File: src/rtl/types_pkg.sv
// Shared types and default widths for the instruction/data memory arbiter.
package types_pkg;

  localparam int DEF_ADDR_W          = 32;
  localparam int DEF_DATA_W          = 32;
  localparam int DEF_MAX_DATA_STREAK = 4;

  typedef enum logic [1:0] {
    IDLE = 2'd0,
    REQ  = 2'd1,
    RESP = 2'd2
  } state_e;

  typedef enum logic {
    OWN_I = 1'b0,
    OWN_D = 1'b1
  } owner_e;

endpackage

File: src/rtl/mem_arb_select.sv
// Owner selection between fetch and data ports, with a data-streak counter
// that forces a waiting fetch through after MAX_DATA_STREAK data grants.
module mem_arb_select
  import types_pkg::*;
#(
  parameter int MAX_DATA_STREAK = DEF_MAX_DATA_STREAK
) (
  input  logic   clk,
  input  logic   rst,
  input  logic   i_req,
  input  logic   d_req,
  input  logic   take,
  output logic   req_any,
  output owner_e sel_owner
);

  localparam int SW = (MAX_DATA_STREAK > 0) ? $clog2(MAX_DATA_STREAK + 1) : 1;
  localparam logic [SW-1:0] MAX_CNT = SW'(MAX_DATA_STREAK);

  logic [SW-1:0] streak_q, streak_d;
  logic          force_fetch;

  assign req_any     = i_req | d_req;
  assign force_fetch = i_req && (streak_q == MAX_CNT);
  assign sel_owner   = (d_req && !force_fetch) ? OWN_D : OWN_I;

  always_comb begin
    streak_d = streak_q;
    if (take && req_any) begin
      if (sel_owner == OWN_D) begin
        if (streak_q != MAX_CNT) streak_d = streak_q + 1'b1;
      end else begin
        streak_d = '0;
      end
    end
  end

  always_ff @(posedge clk or posedge rst) begin
    if (rst) streak_q <= '0;
    else     streak_q <= streak_d;
  end

endmodule

File: src/rtl/mem_arbiter.sv
// Arbitrates instruction-fetch and data ports onto one shared memory port,
// keeping at most one transaction outstanding.
module mem_arbiter
  import types_pkg::*;
#(
  parameter int ADDR_W          = DEF_ADDR_W,
  parameter int DATA_W          = DEF_DATA_W,
  parameter int MAX_DATA_STREAK = DEF_MAX_DATA_STREAK
) (
  input  logic                clk,
  input  logic                rst,
  input  logic                i_req,
  input  logic [ADDR_W-1:0]   i_addr,
  output logic                i_gnt,
  output logic                i_rvalid,
  output logic [DATA_W-1:0]   i_rdata,
  input  logic                d_req,
  input  logic                d_we,
  input  logic [DATA_W/8-1:0] d_be,
  input  logic [ADDR_W-1:0]   d_addr,
  input  logic [DATA_W-1:0]   d_wdata,
  output logic                d_gnt,
  output logic                d_rvalid,
  output logic [DATA_W-1:0]   d_rdata,
  output logic                mem_req,
  output logic                mem_we,
  output logic [DATA_W/8-1:0] mem_be,
  output logic [ADDR_W-1:0]   mem_addr,
  output logic [DATA_W-1:0]   mem_wdata,
  input  logic                mem_gnt,
  input  logic                mem_rvalid,
  input  logic [DATA_W-1:0]   mem_rdata
);

  localparam int BE_W = DATA_W / 8;

  state_e            state_q, state_d;
  owner_e            owner_q, owner_d;
  logic              we_q, we_d;
  logic [BE_W-1:0]   be_q, be_d;
  logic [ADDR_W-1:0] addr_q, addr_d;
  logic [DATA_W-1:0] wdata_q, wdata_d;

  logic   take;
  logic   req_any;
  owner_e sel_owner;

  // Grants are combinational in IDLE, so they must be masked while rst is high.
  assign take = (state_q == IDLE) && !rst;

  mem_arb_select #(
    .MAX_DATA_STREAK(MAX_DATA_STREAK)
  ) u_select (
    .clk      (clk),
    .rst      (rst),
    .i_req    (i_req),
    .d_req    (d_req),
    .take     (take),
    .req_any  (req_any),
    .sel_owner(sel_owner)
  );

  always_comb begin
    state_d   = state_q;
    owner_d   = owner_q;
    we_d      = we_q;
    be_d      = be_q;
    addr_d    = addr_q;
    wdata_d   = wdata_q;
    i_gnt     = 1'b0;
    d_gnt     = 1'b0;
    i_rvalid  = 1'b0;
    i_rdata   = '0;
    d_rvalid  = 1'b0;
    d_rdata   = '0;
    mem_req   = 1'b0;
    mem_we    = 1'b0;
    mem_be    = '0;
    mem_addr  = '0;
    mem_wdata = '0;
    case (state_q)
      IDLE: begin
        if (take && req_any) begin
          state_d = REQ;
          owner_d = sel_owner;
          if (sel_owner == OWN_D) begin
            d_gnt   = 1'b1;
            we_d    = d_we;
            be_d    = d_be;
            addr_d  = d_addr;
            wdata_d = d_wdata;
          end else begin
            i_gnt   = 1'b1;
            we_d    = 1'b0;
            be_d    = '1;
            addr_d  = i_addr;
            wdata_d = '0;
          end
        end
      end
      REQ: begin
        mem_req   = 1'b1;
        mem_we    = we_q;
        mem_be    = be_q;
        mem_addr  = addr_q;
        mem_wdata = wdata_q;
        if (mem_gnt) state_d = RESP;
      end
      RESP: begin
        if (mem_rvalid) begin
          state_d = IDLE;
          if (owner_q == OWN_D) begin
            d_rvalid = 1'b1;
            d_rdata  = mem_rdata;
          end else begin
            i_rvalid = 1'b1;
            i_rdata  = mem_rdata;
          end
        end
      end
      default: state_d = IDLE;
    endcase
  end

  always_ff @(posedge clk or posedge rst) begin
    if (rst) begin
      state_q <= IDLE;
      owner_q <= OWN_I;
      we_q    <= 1'b0;
      be_q    <= '0;
      addr_q  <= '0;
      wdata_q <= '0;
    end else begin
      state_q <= state_d;
      owner_q <= owner_d;
      we_q    <= we_d;
      be_q    <= be_d;
      addr_q  <= addr_d;
      wdata_q <= wdata_d;
    end
  end

endmodule
File: config.mk
export PLATFORM = asap7
export DESIGN_NAME = mem_arbiter
export DESIGN_NICKNAME = d
export VERILOG_FILES = /design/src/rtl/types_pkg.sv /design/src/rtl/mem_arb_select.sv /design/src/rtl/mem_arbiter.sv
export SDC_FILE = /design/constraint.sdc
export NUM_CORES = 1
export LEC_CHECK = 0
export ABC_CLOCK_PERIOD_IN_PS = 460
export BUFFER_PORTS_ARGS = -buffer_cell BUFx3_ASAP7_75t_R
export CORE_UTILIZATION = 47
export CORNER = WC
export DETAILED_ROUTE_END_ITERATION = 6
export GPL_TIMING_DRIVEN = 0
export PLACE_DENSITY = 0.82
export SETUP_SLACK_MARGIN = 50.0
export SYNTH_ARGS = -nofsm -noshare
export SYNTH_HDL_FRONTEND = slang
export SYNTH_SLANG_ARGS = --single-unit
File: constraint.sdc
# times in ps, capacitances in fF
create_clock -name clk -period 460 [get_ports clk]
set_input_delay 23 -clock clk [delete_from_list [all_inputs] [get_ports clk]]
set_output_delay 23 -clock clk [all_outputs]
set_load 0.5 [all_outputs]
# Yosys cells after proc, flatten, opt, wreduce, memory -nomap -nowiden
# Cells that the tools add are included.
[classes] addsub=1 multipliers=0 div_mod_pow=0 order_cmp=0 eq_ne=8 shift=0 mux=34 bitwise_logic=1 n_reduce_logical=10
[op_table] operator="$mux W32" count=10
[op_table] operator="$mux W1" count=16
[op_table] operator="$mux W4" count=2
[op_table] operator="$mux W2" count=3
[op_table] operator="$mux W3" count=2
[op_table] operator="$pmux W2 S3" count=1
[op_table] operator="$logic_and A1 B1 Y1" count=4
[op_table] operator="$ne A2 B1 Y1 const B" count=2
[op_table] operator="$ne A2 B2 Y1 const B" count=2
[op_table] operator="$reduce_and A2 Y1" count=2
[op_table] operator="$add A3 B1 Y3 const B" count=1
[op_table] operator="$eq A3 B3 Y1 const B" count=1
[op_table] operator="$ne A3 B3 Y1 const B" count=1
[op_table] operator="$reduce_and A3 Y1" count=1
[op_table] operator="$eq A2 B1 Y1 const B" count=1
[op_table] operator="$eq A2 B2 Y1 const B" count=1
[op_table] operator="$logic_not A1 Y1" count=2
[op_table] operator="$logic_not A2 Y1" count=1
[op_table] operator="$or A1 B1 Y1" count=1
[totals] ff_bits=75 latchBits=0 ram_bits=0 rom_bits=0 input_bits=139 out_inout_bits=138 word_cells=61 n_memories=0

# Logic depth before layout (Yosys ltp)
[logic_depth] depth_word=8 mapped_depth=8 depth_no_buf=4

# By module
# From an unflattened synthesis, not the netlist that was laid out.
[unflattened] cells_unflattened=584 hier_area_um2=75.641
[by_module_without_submodules] module="mem_arbiter" n_inst=1 cells_per_inst=558 area_each_um2=72.521 seq_area_each_um2=27.294
[by_module_without_submodules] module="mem_arb_select" n_inst=1 cells_per_inst=26 area_each_um2=3.120 seq_area_each_um2=1.137

# Worst setup path after synthesis
# OpenSTA, ideal clock, no wires.
[synth_timing] path_type="flip-flop to flip-flop" from="register state_q[0]" to="register state_q[1]" setup_time_ps=37.4 t_arrival_ps=319.9 t_required_ps=422.6 path_slack_ps=102.7 path_stages_with_launch=6 n_path_buf=2 period_less_slack_ps=357.3 path_cell_list="DFFASRHQNx1 INVx1 NAND2x1 BUFx2 BUFx3 OAI21x1"
[synth_via] elab_chain_cells=5 elab_cells_between_ends=10 cone_classes="5 x eq/ne; 1 x mux; 4 x reduce/logical"
[synth_lines] element="start: declaration" line_no="mem_arbiter.sv:37" rtl="state_e state_q, state_d;"
[synth_lines] element="start signal: assignment" line_no="mem_arbiter.sv:134" rtl="state_q <= state_d;"
[synth_lines] element="$logic_not A2 Y1" line_no="mem_arbiter.sv:49, mem_arbiter.sv:81"
[synth_lines] element="$logic_and A1 B1 Y1" line_no="mem_arbiter.sv:49" rtl="assign take = (state_q == IDLE) && !rst;"
[synth_lines] element="$logic_and A1 B1 Y1" line_no="mem_arbiter.sv:83" rtl="if (take && req_any) begin"
[synth_lines] element="$ne A2 B1 Y1 (no line)"
[synth_lines] element="$reduce_and A3 Y1 (no line)"
# Several ways; a longest one is shown, not always the timed one.
# A chain may end at the register's enable or synchronous reset.

# Final worst setup path
[layout_timing] from="register state_q[1]" to="output d_rdata[14]"
[layout_via] elab_chain_cells=2
[layout_lines] element="$eq A2 B2 Y1" line_no="mem_arbiter.sv:81" rtl="case (state_q)"
[layout_lines] element="$mux W32" line_no="mem_arbiter.sv:81"
[layout_lines] element="end: declaration" line_no="mem_arbiter.sv:24" rtl="output logic [DATA_W-1:0] d_rdata,"
# Every way passes these cells.

==> qor.yml <==
timing:
  maxSlewViolCount: 0
  finalSetupViolations: 1
  max_slew_margin_pct: 60.1
  period_share_pct: 100
  fmax_ghz: 2.17
  fin_ws_ps: -0.524
  rsz0062_at_grt: "yes"
  clock_skew_ps: 9.11
  min_period_ps: 461
  hold_viol: 0
  tightest_slew_ps: 128
layout:
  finalNetCount: 1256
  area_delta_synth_final_pct: 100
  drive_gt1_share_pct: 66.2
  final_cells: 1208
  fin_util_pct: 96.5
  final_common_cell: "BUFx2"
  n_antenna_cell: 0
  mostFrequentLayoutCells: "BUFx2, BUFx3, DFFASRHQNx1, TIEHIx1, BUFx6f"
  fillers: 201
setup_path:
  crit_start: "state_q[1]$_DFFE_PP0P_"
  rrSetupSlack_ps: 1
  cp-end-kind: "primary output"
  cp.required_ps: 437
  ff2ff_path_depth: 10
  worstSetupPathType: "flip-flop to primary output"
  r2r-start: "state_q[1]$_DFFE_PP0P_"
  timing.rr.end: "addr_q[8]$_DFFE_PP0P_"
  worstPathMaxFanout: 10
  crit_arrival_ps: 438
  cp-start-kind: "flip-flop"
cts:
  cts_sinks: 75
  h-tree-depth: 3
  cts_tree: "done"
  worstSkewPairLatency_ps: 99
  ctsLongestPathBuffers: 2
  path_clk_slew_ps: 45
  cts_root_buffer: "BUFx4"
  cts_buffers: 9
logic_synthesis:
  yosys_warnings: 1
  syn-cell-area_um2: 65.9
  synthDistinctLibCells: 25
  synth_area_leaders: "DFFASRHQNx1, AND2x2, AOI22x1"
  synth_top_cell_by_area: "DFFASRHQNx1"
  synth_top_area_share_pct: 43.2
  yosysSeqAreaShare_pct: 43.2
  syn_inst: 457
  syn_area_per_cell_um2: 0.144
  synth_seq_cells: 75
routing:
  routed_wire_length_per_instance_um: 2.77
  ant_nets: 0
  firstDrtPassIters: 4
  vias: 8435
  drc_errors: 0
  via_per_inst: 6.98
  finalWirelength_mm: 3.35
  drt_iter0_drc: 142
power_and_ir_drop:
  p_int_mw: 0.607
  pwr-share-comb_pct: 58.9
  pwr-share-clk_pct: 10.4
  switchingPower_mw: 0.364
  p_seq_share_pct: 30.7
  p_leak_nw: 2090
  ir_drop_mv: 4.39
  switching_share_pct: 37.4
  power_density_mw_per_mm2: 7370
run_status:
  violations: "negative setup slack"
  status: "finished, violations left"
global_routing:
  gr-total-overflow: 0
  grt_pass1_wl_mm: 3.69
  grt.total_usage_pct: 15.0
  grt_pass1_vias: 6996
  grt_max_degree: 27
hold_path:
  min_path_cells: 5
  hp-start: "i_addr[21]"
  hold_end: "addr_q[21]$_DFFE_PP0P_"
  hp-class: "input pin to flip-flop"
die:
  dieArea_um2: 191
  die_y_um: 13.8
  core_um2: 137
  start_util_pct: 48.2
  rows: 43
  ioPinCount: 277
  die_w_um: 13.8
placement:
  portBuffers: 276
  dp_hpwl_mm: 1.54
  place.gp.congestion: 0.615
  place_inst: 895
flow_run:
  timing.max_cap.violations: 0
## cell families after synthesis
| group | Yosys count | share of synthesized area, % |
|---|---|---|
| compound gates | 111 | 22.8 |
| flops | 75 | 43.2 |
| other cells | 1 | 0.0664 |
| buf+inv | 87 | 9.32 |
| simple gates | 183 | 24.6 |
## registers in the layout (all words and copies together), names as in the netlist
name / cells
owner_q: 1
u_select.streak_q: 3
we_q: 1
wdata_q: 32
be_q: 4
addr_q: 32
state_q: 2
## cell usage after synthesis (all sizes together)
library cell	number
NAND2	36
DFFASRHQN	75
OA31	1
BUF	40
TIEHI	1
AND4	3
AND2	67
OR3	3
AND3	34
OA21	1
NOR2	38
AO21	5
AOI22	36
NOR3	1
INV	47
OR5	1
AO22	34
AOI21	32
OAI21	1
AO31	1
## worst max path at each step
stage / slack, ps / cells after the start / to
floorplan: 93 / 1 / addr_q[0]$_DFFE_PP0P_
global placement: -34 / 2 / addr_q[12]$_DFFE_PP0P_
detailed placement: 42 / 6 / mem_addr[26]
CTS: 18 / 7 / i_rdata[3]
global route: -11 / 6 / d_rdata[14]
finish: -0.5 / 6 / d_rdata[14]
## through the flow
step / worst slack [ps] / power [mW] / hold WS, ps / instance area [µm²] / setup TNS, ps
floorplan: 92.5 / 0.533 / 30.0 / 69.1 / 0
global placement: -34.3 / 0.664 / 55.4 / 95.8 / -2421
detailed placement: 41.5 / 0.670 / 55.5 / 96.4 / 0
CTS: 18.2 / 0.845 / -45.4 / 119 / 0
global route: -11.3 / 0.989 / -1.28 / 132 / -372
finish: -0.524 / 0.972 / 3.81 / 132 / -0.524
## power by group through the flow
stage | Combinational (mW) | Sequential, mW | Clock, mW
2_1_floorplan | 0.242 | 0.291 | 0
6_report | 0.573 | 0.298 | 0.101
3_5_place_dp | 0.374 | 0.296 | 0
5_1_grt | 0.585 | 0.299 | 0.105
3_3_place_gp | 0.369 | 0.295 | 0
4_1_cts | 0.457 | 0.290 | 0.0985
## worst max-delay path: stages, from the launching register on
cell and delay, ps:
DFFASRHQNx1 104, BUFx6f 40, INVx3 11, AND4x2 81, BUFx6f 46, AND2x2 33, BUFx3 25
## what timing repair did
action                                  in CTS  in global routing
hold endpoints to repair                    97                 46
gates resized for setup                    110                128
pin swaps                                   20                 56
setup buffers                               24                 11
endpoints found under the setup margin     134                208
hold buffers                               189                 56
gates cloned                                 5                 12
## cell type report
cell class              count  area [µm²]  share of cell area (%)
inverters                  47        2.13                    1.61
multi-input cells         294        34.1                    25.9
clock inverters             7       0.933                   0.707
plain buffers              40        7.10                    5.38
well taps                  86        2.51                    1.90
tie cells                  75        3.28                    2.49
repair buffers            575        52.5                    39.8
clock buffers               9       0.919                   0.696
flip-flops and latches     75        28.4                    21.6
## layer usage
layer | GRT usage [%] | routed length [µm] | part of all wire [%]
M5 | 4.78 | 195 | 5.8
M7 | 0 | 3 | 0.090
M3 | 30.5 | 1740 | 52
M4 | 6.95 | 523 | 16
M6 | 0 | 4 | 0.12
M2 | 31.6 | 885 | 26
Power figures use the tool's default switching activity.
